==> src/rtl/cc_line_serializer_p.sv <==
// Cache-line serializer: pops one {offset, line} FIFO entry and streams it as
// BEATS beats of BEAT_W bits, critical-word-first or linear, with rlast on the final beat.
module cc_line_serializer_p #(
    parameter int BEAT_W = 64,
    parameter int BEATS  = 8
) (
    input  logic                                          clk,
    input  logic                                          rst,
    input  logic                                          wrap_mode_i,
    input  logic                                          fifo_empty_i,
    input  logic [$clog2(BEAT_W*BEATS/8)+BEAT_W*BEATS-1:0] fifo_rdata_i,
    output logic                                          fifo_rden_o,
    output logic [BEAT_W-1:0]                             rdata_o,
    output logic                                          rlast_o,
    output logic                                          rvalid_o,
    input  logic                                          rready_i,
    output logic                                          busy_o
);
    // state | meaning
    // IDLE  | no line held; pop as soon as the FIFO has an entry
    // SEND  | line held; one beat per handshake, refill on the last-beat handshake

    localparam int LINE_W = BEAT_W * BEATS;
    localparam int OFS_W  = $clog2(LINE_W / 8);
    localparam int IDX_W  = $clog2(BEATS);

    typedef enum logic {IDLE = 1'b0, SEND = 1'b1} state_t;

    state_t             state_q, state_d;
    logic [IDX_W-1:0]   cnt_q, cnt_d;
    logic [IDX_W-1:0]   start_q, start_d;
    logic [IDX_W-1:0]   idx;
    logic               mode_q, mode_d;
    logic [LINE_W-1:0]  line_q, line_d;
    logic [OFS_W-1:0]   ofs;
    logic               valid_q;
    logic               last;
    logic               hs;
    logic               pop;

    assign ofs     = fifo_rdata_i[OFS_W+LINE_W-1 -: OFS_W];
    assign valid_q = (state_q == SEND);

    // Sub-beat offset bits only matter for byte lanes, not for beat ordering.
    if (OFS_W > IDX_W) begin : g_ofs_lo
        logic unused_ofs_lo;
        assign unused_ofs_lo = ^ofs[OFS_W-IDX_W-1:0];
    end

    always_ff @(posedge clk) begin
        if (rst) begin
            state_q <= IDLE;
            cnt_q   <= '0;
            start_q <= '0;
            mode_q  <= 1'b0;
            line_q  <= '0;
        end else begin
            state_q <= state_d;
            cnt_q   <= cnt_d;
            start_q <= start_d;
            mode_q  <= mode_d;
            line_q  <= line_d;
        end
    end

    always_comb begin
        state_d = state_q;
        cnt_d   = cnt_q;
        start_d = start_q;
        mode_d  = mode_q;
        line_d  = line_q;

        idx  = (mode_q ? start_q : '0) + cnt_q;
        last = valid_q && (cnt_q == IDX_W'(BEATS - 1));
        hs   = valid_q && !rst && rready_i;
        pop  = !rst && !fifo_empty_i && (!valid_q || (rready_i && last));

        if (hs) begin
            cnt_d = cnt_q + 1'b1;
            if (last) state_d = IDLE;
        end

        // A pop overrides the last-beat retire so the next line follows with no bubble.
        if (pop) begin
            state_d = SEND;
            cnt_d   = '0;
            line_d  = fifo_rdata_i[LINE_W-1:0];
            mode_d  = wrap_mode_i;
            start_d = wrap_mode_i ? ofs[OFS_W-1 -: IDX_W] : '0;
        end
    end

    assign fifo_rden_o = pop;
    assign rvalid_o    = valid_q && !rst;
    assign rlast_o     = last && !rst;
    assign busy_o      = rvalid_o;
    assign rdata_o     = rvalid_o ? line_q[idx*BEAT_W +: BEAT_W] : '0;

endmodule

==> config.mk <==
export PLATFORM = asap7
export DESIGN_NAME = cc_line_serializer_p
export DESIGN_NICKNAME = d
export VERILOG_FILES = /design/src/rtl/cc_line_serializer_p.sv
export SDC_FILE = /design/constraint.sdc
export NUM_CORES = 1
export LEC_CHECK = 0
export BUFFER_PORTS_ARGS = -buffer_cell BUFx2_ASAP7_75t_R
export CORE_ASPECT_RATIO = 1.75
export CORE_MARGIN = 0.5
export CORE_UTILIZATION = 23
export CORNER = BC
export CTS_CLUSTER_SIZE = 10
export DETAILED_ROUTE_END_ITERATION = 6
export PLACE_DENSITY = 0.42
export RECOVER_POWER = 100
export SETUP_SLACK_MARGIN = 50.0
export SLEW_MARGIN = 20
export SYNTH_ARGS = -nofsm -noshare
export SYNTH_HDL_FRONTEND = slang
export SYNTH_SLANG_ARGS = --single-unit
==> constraint.sdc <==
# times in ps, capacitances in fF
create_clock -name clk -period 320 [get_ports clk]
set_input_delay 32 -clock clk [delete_from_list [all_inputs] [get_ports clk]]
set_output_delay 32 -clock clk [all_outputs]
set_load 5 [all_outputs]
Word level (Yosys, flattened, before mapping)
Cells that the tools add are included.
Storage, ports and cells
  input bits: 523
  flip-flop bits (word level): 520
  output and inout bits: 68
Cells by class
  shifts and indexed selects: 1
  mux-type cells: 6
  reductions and logical operators: 15
  $add $sub $neg: 2
  equal/unequal tests: 1
Operators by type and width (count)
  variable part select 512 x 10 -> 64 bit: 1
  two-way mux 64 bit: 1
  logical AND 1 bit: 7
  two-way mux 3 bit: 2
  nonzero test 2 bit: 2
  adder 3 x 1 -> 3 bit (second input constant): 1
  adder 3 bit: 1
  == test 3 bit (second input constant): 1
  logical NOT 1 bit: 3
  two-way mux 1 bit: 3
  AND reduction 2 bit: 1
  OR reduction 2 bit: 1
  logical OR 1 bit: 1

Longest topological paths before layout
Gate-level depths: netlist of run 1.
  word-level depth: 7
  depth in mapped cells: 12

Worst setup path before layout of run 1
OpenSTA, ideal clock, no wires.
  kind: reg-to-output
  from: register cnt_q[0]
  to: output port rdata_o[14]
  data arrival time: 263.4 ps
  stages on the path, launching flop included: 12
  slack: 24.6 ps
  required time: 288.0 ps
  path buffers: 4
  cell sequence: DFFHQNx1 -> BUFx4f -> NOR3x2 -> INVx2 -> FAx1 -> BUFx2 -> BUFx2 -> BUFx2 -> NAND2x1 -> OA21x2 -> OA211x2 -> AO22x1
On the way
  word-level cells in the longest chain between the ends: 3
Ends and longest elaborated chain
  from (decl): RTL line 30  | logic [IDX_W-1:0] cnt_q, cnt_d;
  from (signal assigned): RTL line 59  | cnt_q <= cnt_d;
  adder 3 bit: RTL line 73  | idx = (mode_q ? start_q : '0) + cnt_q;
  variable part select 512 x 10 -> 64 bit: RTL line 97  | assign rdata_o = rvalid_o ? line_q[idx*BEAT_W +: BEAT_W] : '0;
  two-way mux 64 bit: RTL line 97
  to (decl): RTL line 13  | output logic [BEAT_W-1:0] rdata_o,
No other way between the ends.

Final worst setup path of run 1
  from: register mode_q
  to: output port rdata_o[32]
On the way
  word-level cells in the longest chain between the ends: 4
Ends and longest elaborated chain
  from (decl): RTL line 33  | logic mode_q, mode_d;
  from (signal assigned): RTL line 61  | mode_q <= mode_d;
  two-way mux 3 bit: RTL line 73
  adder 3 bit: RTL line 73
  variable part select 512 x 10 -> 64 bit: RTL line 97
  two-way mux 64 bit: RTL line 97
No other way between the ends.

==> results of run 1 <==
-- power by group through the flow --
stage          registers [mW]  clock network (mW)  logic (mW)
3_5_place_dp             2.88                   0        1.15
2_1_floorplan            2.87                   0       0.879
6_report                 2.82                3.43        1.50
3_3_place_gp             2.88                   0        1.15
5_1_grt                  2.83                3.57        1.57
4_1_cts                  2.82                3.50        1.41
-- worst max-delay path, stage by stage (launching register included) --
cell      delay, ps
DFFHQNx2         53
OR2x2            23
FAx1             18
XNOR2x2          28
XNOR2x2          37
BUFx3            20
BUFx3            20
OA211x2          37
AO22x2           22
BUFx6f           15
-- worst max path at each step --
stage	start	to	slack [ps]	cells after the start
after detailed placement	mode_q$_SDFFE_PP0P_	rdata_o[34]	-8	10
after floorplan	mode_q$_SDFFE_PP0P_	rdata_o[53]	49	10
final	mode_q$_SDFFE_PP0P_	rdata_o[32]	-70	9
after global placement	mode_q$_SDFFE_PP0P_	rdata_o[32]	-9	10
after CTS	cnt_q[0]$_SDFFE_PP0P_	rdata_o[32]	-88	12
after global routing	mode_q$_SDFFE_PP0P_	rdata_o[32]	-89	12
-- layout by cell type (no fill, tap or decap), drive strengths merged, types with 3 or more instances in the layout --
cell type / count
OR3: 517
NAND2: 133
AOI21: 3
OA211: 640
AOI22: 127
AO22: 64
DFFHQN: 520
AND3: 3
INV: 522
AO21: 5
OA21: 131
OR4: 3
BUF: 1938
NOR2: 3
XOR2: 3
-- cells in the mapped netlist (4+ instances only) --
cell      instances
DFFHQNx1        520
OR3x1           517
AO21x1            5
AOI22x1         127
BUFx3            39
INVx1           520
AO22x1           34
OA211x2         640
BUFx2           283
BUFx4f            4
NAND2x1         132
OA21x2          131
AO22x2           30
-- stage by stage --
stage	cells	utilization [%]	setup slack [ps]	TNS, ps	hold slack (ps)
CTS	4796	32.07	-87.91	-5140	-26.95
floorplan	3015	-	49.15	0	43.15
finish	5122	33.56	-70.41	-3913	4.662
global placement	3908	26.16	-9.178	-81.38	48.10
detailed placement	3908	26.16	-8.283	-71.42	47.77
global route	5122	33.56	-88.74	-5382	-0.3902
-- flip-flops by register name, indices dropped and copies added, names as in the netlist --
register  flops
line_q      512
cnt_q         3
start_q       3
state_q       1
mode_q        1
-- final cells by class --
type                    count  area [µm²]
fillers                  7976        1078
multi-input cells        1647       177.9
repair buffers           1880       152.6
flip-flops and latches    520       151.7
clock buffers              58       24.42
inverters                 521       22.86
well taps                 493       14.38
clock inverters             3      0.9040
-- cells by family (layout without fill, tap and decap cells) --
kind of cell / Yosys count / count (layout) / share of synthesized area, %
adder cells (fa/ha/maj): 1 / 1 / 0.05432
XOR/XNOR: 5 / 5 / 0.2134
flip-flops: 520 / 520 / 40.35
buffers and inverters: 848 / 2462 / 12.63
AO/OA/AOI/OAI: 974 / 974 / 31.13
AND/OR/NAND/NOR: 667 / 667 / 15.62
-- repair_timing --
item / 4_1_cts / 5_1_grt
hold buffers: 800 / 317
hold endpoints to repair: 519 / 230
pin swaps: 61 / 47
gates cloned: 13 / 3
setup buffers: 14 / 6
setup endpoints to repair: 67 / 132
resized for setup: 257 / 27
-- routing by layer --
layer / vias to the layer above / part of all wire, %
M7: - / 0
M6: 0 / 0
M5: 0 / 3.2
M4: 351 / 6.5
M3: 1592 / 51
M2: 18987 / 39
M1: 13760 / -
==> results.toml, run 1 <==
[status]
status = "complete, but fails checks"
violations = "negative setup slack"

[drt]
routedWlPerCell_um = 2.648
drc = 0
drt-total-wl_mm = 13.57
drt-m2-wl_mm = 5.326
vias = 34690
routed-wl-m3_mm = 6.928
drt_iter0_markers = 793
antenna_left = 0
wl_m4_um = 878
via_per_inst = 6.773
first_pass_iters = 6

[logic_synthesis]
ys_seq_area_share_pct = 40.35
synth_top_area_share_pct = 40.35
syn-cell-area_um2 = 375.8
synthTopCellsByArea = "DFFHQNx1 40%, OA211x2 20%, OR3x1 12%"
avgSynthCellArea_um2 = 0.1246
synthFlopType = "DFFHQNx1"
syn_inst = 3015
yosysTopAreaCell = "DFFHQNx1"
async_flop_share_pct = 0
syn_nets = 3539
synthDistinctLibCells = 32
ys_seq_elements = 520
yosys_warnings = 1

[pwr]
power_density_nw_per_um2 = 14210
p_leak_nw = 374.2
finalPower_mw = 7.742
power_frac_seq_pct = 36.4
combPwrFrac_pct = 19.3
intPower_mw = 5.908
power.share.clock_pct = 44.2
swShare_pct = 23.69
p_switching_mw = 1.834
vdd_ir_drop_max_uv = 7550

[place]
hpwl_mm = 9.251
postPlaceCellArea_um2 = 424.6
port_buffers = 587
place.gp.congestion = 0.5639

[sta]
worstMarginPinSlew_ps = 200.9
fmax_mhz = 2561
finalCriticalPeriod_ps = 390.4
slew_headroom_pct = 37.21
fin_skew_ps = 13.92
final.setup.worst_slack_ps = -70.41
fin_crit_sh_pct = 122.0
hold_viol_final = 0
drv_slew = 0
rsz0062_at_grt = "true"
setup_viol = 64

[worst_hold_path]
min_path_cells = 4
hold_end = "line_q[294]$_SDFFE_PP0P_"
hold_path_class = "input pin to flop"
worstHoldStart = "fifo_rdata_i[294]"

[clock_tree]
path_clk_slew_ps = 11
insertion_delay_ps = 80
htree_levels = 2
cts_made_buffers = 57
cts-root-buf = "BUFx16f"
numClockSinks = 520
cts_tree = "done"
clk_path_buf_depth = 3

[critical_path]
r2r-start = "cnt_q[0]$_SDFFE_PP0P_"
rr_endpoint = "line_q[118]$_SDFFE_PP0P_"
reg2reg_setup_slack_ps = 7
critPathCaptureType = "output port"
worstSetupPathType = "flop to output port"
critPathLaunchType = "flop"
r2r_cells = 6
worst-path-max-fanout = 15
worstPathRequired_ps = 288
cp_data_arrival_time_ps = 358

[floorplan]
core-area_um2 = 1623
ios = 591
rows = 197
die_h_um = 54.47
die-area_um2 = 1719
dieWidth_um = 31.55
start_util_pct = 23.16

[grt]
first_global_vias = 31338
grt_max_degree = 78
m2_usage_pct = 19.78
overflow = 0
grt_pass1_wl_mm = 19.16
grt_busiest_layer = "M2"
m4_usage_pct = 2.446
grt_use_total_pct = 9.052
grt_use_m3_pct = 19.36

[cells_and_area]
stdcell_area_um2 = 544.7
drive_above_1_share_pct = 60.66
num_antenna_cells = 0
area_growth_pct = 44.95
nets = 5151

[job]
drv_cap = 0
Note: power is estimated with default switching activity, not from simulation.
==> run 2: changes to the inputs <==
- BUFFER_PORTS_ARGS: -buffer_cell BUFx2_ASAP7_75t_R -> default
- CORE_ASPECT_RATIO: 1.75 -> default
- DONT_BUFFER_PORTS: default -> 1
- PLACE_DENSITY: 0.42 -> 0.39
==> run 2 against run 1 <==
Effect of this change:
- sequential cell count unchanged
- first-iteration DRC count decreased by 0.13%
- critical path depth unchanged
- the flow finishes with violations (negative hold slack, negative setup slack)
- non-clock buffer count decreased by 187
- wire length decreased by 1.3%
- via count decreased by 1.0%
- clock skew decreased by 4.0 ps
- critical endpoint is now rdata_o[12]
- combinational power about the same
- final area decreased by 4.1%
==> results.toml, run 2 (synthesis gave the netlist of run 1 again) <==
[status]
status = "complete, but fails checks"
violations = "negative hold slack, negative setup slack"

[clock_tree]
clk_path_buf_depth = 3
insertion_delay_ps = 80
htree_levels = 2
cts_tree = "done"
path_clk_slew_ps = 10
cts-root-buf = "BUFx8"
cts_made_buffers = 57
numClockSinks = 520

[critical_path]
worstPathRequired_ps = 288
worst-path-max-fanout = 8
slowest_stage = "DFFHQNx2"
cp_data_arrival_time_ps = 354
worst-path-buf-inv = 4
critPathCaptureType = "output port"
path_delay_family = "buffers and inverters"
critPathLaunchType = "flop"
worstPathCellList = "OR2x2 -> FAx1 -> BUFx3 -> INVx2 -> OA21x2 -> BUFx6f -> BUFx12f -> AOI22x1 -> AO22x2"
slowest_delay_ps = 51
worstSetupPathType = "flop to output port"

[sta]
hold_viol_final = 69
fin_skew_ps = 9.905
worstMarginPinSlew_ps = 241.6
finalCriticalPeriod_ps = 386.2
drv_slew = 0
hold_ws_ps = -12.83
fmax_mhz = 2590
slew_headroom_pct = 24.50
final.setup.worst_slack_ps = -66.15
setup_viol = 87
fin_crit_sh_pct = 120.7
rsz0062_at_grt = "true"

[drt]
vias = 34333
drt-total-wl_mm = 13.39
first_pass_iters = 4
drt_iter0_markers = 792
routedWlPerCell_um = 2.779
drc = 0
via_per_inst = 7.127
antenna_left = 0

[pwr]
swShare_pct = 25.69
intPower_mw = 5.203
power_frac_seq_pct = 40.4
power.share.clock_pct = 38.4
power_density_nw_per_um2 = 13400
p_leak_nw = 368.6
vdd_ir_drop_max_uv = 6196
combPwrFrac_pct = 21.2
finalPower_mw = 7.002
p_switching_mw = 1.798

[cells_and_area]
fin_util_pct = 32.20
num_antenna_cells = 0
largest_register = "line_q"
area_growth_pct = 39.06
reg_top3 = "line_q (512), cnt_q (3), start_q (3)"
layout_common_cells = "1519 x BUFx2, 640 x OA211x2, 518 x INVx1"
layout_commonest_cell = "BUFx2"
finalNonFillerCells = 4817
largest_reg_flops = 512
nets = 4966
drive_above_1_share_pct = 59.29

[floorplan]
rows = 149
core-area_um2 = 1623
die-area_um2 = 1716
ios = 591
start_util_pct = 23.16
die_h_um = 41.42
dieWidth_um = 41.42

[grt]
grt_use_total_pct = 8.607
m4_usage_pct = 2.179
grt_use_m3_pct = 15.23
first_global_vias = 27903
overflow = 0
grt_busiest_layer = "M2"
grt_max_degree = 180
grt_pass1_wl_mm = 17.97
m2_usage_pct = 21.27

[place]
pre_cts_ws_ps = 0.4998
place.gp.congestion = 0.5675
dp_cells = 3189
port_buffers = 0
hpwl_mm = 8.612

[worst_hold_path]
hold_path_class = "input pin to flop"

[job]
drv_cap = 0
run 2: changes by cell type in the layout (fill, tap and decap cells not counted), sizes merged:
cell	delta
AND2	+1
NOR2	+1
BUF	-185
CKINVDC	-2
run 2: area by class of cell:
type | count | area (µm²)
Fill cell | 8022 | 1100
Multi-Input combinational cell | 1649 | 178.9
Sequential cell | 520 | 151.7
Timing Repair Buffer | 1693 | 139.9
Inverter | 521 | 22.86
Clock buffer | 60 | 18.27
Tap cell | 373 | 10.88
Clock inverter | 1 | 0.1458
run 2: worst paths after layout:
kind                      startpoint                        to  slack (ps)  cells after the start
max              mode_q$_SDFFE_PP0P_               rdata_o[12]         -66                      9
min                fifo_rdata_i[468]  line_q[468]$_SDFFE_PP0P_         -13                      3
max reg2reg    cnt_q[0]$_SDFFE_PP0P_  line_q[336]$_SDFFE_PP0P_          -9                      7
min reg2reg  line_q[91]$_SDFFE_PP0P_   line_q[91]$_SDFFE_PP0P_          52                      2
run 2: repair_timing:
item                                    CTS  global route
endpoints found under the setup margin   67           239
cloned                                   20            29
hold buffers                            659           804
resized for setup                       145           141
pin swaps                                64            63
setup buffers                            17            36
endpoints found under the hold margin   520           332
run 2: power groups by stage:
stage | combinational (mW) | sequential [mW] | clock [mW]
finish | 1.49 | 2.83 | 2.69
detailed placement | 0.963 | 2.88 | 0
CTS | 1.21 | 2.82 | 2.74
global placement | 0.962 | 2.88 | 0
floorplan | 0.879 | 2.87 | 0
global route | 1.56 | 2.83 | 2.82
run 2: routing by layer:
metal  share of wire, %  wire length, µm
M7                    0                0
M6                    0                0
M5                  4.7              633
M4                  6.5              873
M3                   45             6076
M2                   43             5804
run 2: tightest hold or removal path: cells and delay by family:
kind / cells / cell delay (ps)
buf+inv: 1 / 10
simple gates: 1 / 9
compound gates: 1 / 16
run 2: through the flow:
step                TNS [ps]  area, µm²
global placement           0      376.9
CTS                    -4402      454.4
floorplan                  0      378.4
global route           -5616      522.6
detailed placement         0      376.9
finish                 -3909      522.6
==> run 3: changes to the inputs <==
- clock period: 320 -> 490 ps (I/O delays scaled with it)
==> run 3 against run 2 <==
Effect of this change:
- the flow finishes with violations (max-slew violations)
- sequential power down 35%
- cell count fell by 9.5%
- final area is 8.3% lower
- non-clock buffer count is 460 lower
- sequential share of layout area rose by 2.6 points
- clock skew fell by 5.0 ps
- global-route usage about the same
- hold slack improved by 19 ps
- critical path type is now input pin to flop
- largest power group unchanged
==> results.toml, run 3 (synthesis gave the netlist of run 1 again) <==
[status]
status = "complete, but fails checks"
violations = "max-slew violations"

[drt]
via_per_inst = 7.342
routedWlPerCell_um = 2.994
routed-wl-m3_mm = 5.992
drt_iter0_markers = 854
wl_m4_mm = 1.097
drt-total-wl_mm = 13.05
drc = 0
drt-m2-wl_mm = 5.368
vias = 31995
antenna_left = 0
first_pass_iters = 4

[sta]
fin_crit_sh_pct = 93.84
hold_viol_final = 0
slew_headroom_pct = -13.02
fin_skew_ps = 4.936
hold_ws_ps = 6.476
finalCriticalPeriod_ps = 459.8
worstMarginPinSlew_ps = 361.7
rsz0062_at_grt = "true"
setup_viol = 0
fmax_mhz = 2175
drv_slew = 77
tns_ps = 0

[cells_and_area]
area_growth_pct = 27.47
largest_reg_flops = 512
layout_commonest_cell = "BUFx2"
reg_top3 = "line_q (512), cnt_q (3), start_q (3)"
layout_common_cells = "1131 x BUFx2, 640 x OA211x2, 519 x INVx1"
nets = 4508
drive_above_1_share_pct = 53.83
nFillCells = 7845
largest_register = "line_q"
fin_util_pct = 29.52
num_antenna_cells = 0
finalNonFillerCells = 4358

[pwr]
p_switching_mw = 1.131
p_leak_nw = 327.8
power_frac_seq_pct = 41.5
combPwrFrac_pct = 19.0
power_density_nw_per_um2 = 9262
swShare_pct = 25.50
vdd_ir_drop_max_uv = 3305
intPower_mw = 3.305
power.share.clock_pct = 39.4

[clock_tree]
insertion_delay_ps = 79
path_clk_slew_ps = 9
numClockSinks = 520
cts-root-buf = "BUFx8"
clk_path_buf_depth = 3
cts_tree = "done"
htree_levels = 2
cts_made_buffers = 57

[critical_path]
worstSetupPathType = "input pin to flop"
critPathLaunchType = "input pin"
reg2reg_setup_slack_ps = 171
worst-path-buf-inv = 6
cp_data_arrival_time_ps = 531
worstPathCellList = "BUFx4 -> BUFx2 -> BUFx16f -> INVx1 -> AND2x6 -> BUFx6f -> OA211x2 -> BUFx2"
worstPathRequired_ps = 562
slowest_delay_ps = 66
critPathCaptureType = "flop"
worst-path-max-fanout = 160
slowest_stage = "BUFx2"
critPathMostFrequentCell = "BUFx2"
path_delay_family = "buffers and inverters"

[worst_hold_path]
hold_path_class = "input pin to flop"

[grt]
grt_max_degree = 191
grt_use_total_pct = 8.606
overflow = 0
grt_pass1_wl_mm = 17.88
first_global_vias = 27122

[floorplan]
die_h_um = 41.42
start_util_pct = 23.16
ios = 591
rows = 149
die-area_um2 = 1716
dieWidth_um = 41.42
core-area_um2 = 1623

[place]
port_buffers = 0
dp_cells = 3123
hpwl_mm = 8.118
place.gp.congestion = 0.5476

[job]
drv_cap = 0
==> run 3: cell types whose count changed in the layout (fill, tap and decap cells not counted), sizes merged <==
cell and delta:
NOR2 -1, AND2 -1, XOR2 +1, BUF -461, XNOR2 +2, OA21 +1
==> run 3: final timing paths <==
path / from / end / depth (start not counted)
max reg2reg: cnt_q[1]$_SDFFE_PP0P_ / line_q[454]$_SDFFE_PP0P_ / 7
max: fifo_empty_i / line_q[272]$_SDFFE_PP0P_ / 8
min reg2reg: line_q[339]$_SDFFE_PP0P_ / line_q[339]$_SDFFE_PP0P_ / 2
min: fifo_rdata_i[41] / line_q[41]$_SDFFE_PP0P_ / 3
==> run 3: layout make-up <==
| type | count | area (µm²) | share of cell area (%) |
|---|---|---|---|
| inverter | 521 | 22.85 | 4.770 |
| clock inverter | 1 | 0.1458 | 0.03044 |
| multi-input combinational | 1651 | 178.3 | 37.21 |
| tap | 373 | 10.88 | 2.271 |
| sequential | 520 | 151.7 | 31.66 |
| timing repair buffer | 1233 | 97.02 | 20.25 |
| clock buffer | 59 | 18.20 | 3.799 |
==> run 3: per-stage QoR <==
step | setup slack (ps) | area, µm² | power (mW)
after floorplan | 177.6 | 375.8 | 2.436
after global placement | 98.89 | 369.6 | 2.496
after detailed placement | 95.12 | 369.6 | 2.496
after CTS | 50.34 | 437.4 | 4.375
after global routing | 18.43 | 479.0 | 4.577
final | 30.21 | 479.0 | 4.437
==> run 3: tightest hold or removal path, stage by stage <==
cell and delay [ps]:
BUFx2 11, OR3x1 10, OA211x2 16
==> run 3: power groups by stage <==
stage | Combinational, mW | Sequential (mW) | Clock [mW]
after floorplan | 0.565 | 1.87 | 0
after global placement | 0.614 | 1.88 | 0
after detailed placement | 0.615 | 1.88 | 0
after CTS | 0.747 | 1.84 | 1.79
after global routing | 0.889 | 1.85 | 1.84
final | 0.845 | 1.84 | 1.75
==> run 3: timing repair <==
action / CTS / global route
setup endpoints to repair: 64 / 64
setup buffers: 12 / 13
resized for setup: 38 / 50
hold buffers: 641 / 488
endpoints found under the hold margin: 519 / 252
pin swaps: 13 / 25
gates cloned: 5 / 11
==> run 3: per-layer routing <==
layer	track usage (%)	share of wire (%)	vias to the layer above
M7	0	0	-
M5	3.217	4.5	2
M4	3.039	8.4	457
M3	16.08	46	1585
M1	-	-	12478
M2	19.95	41	17473
M6	0	0	0
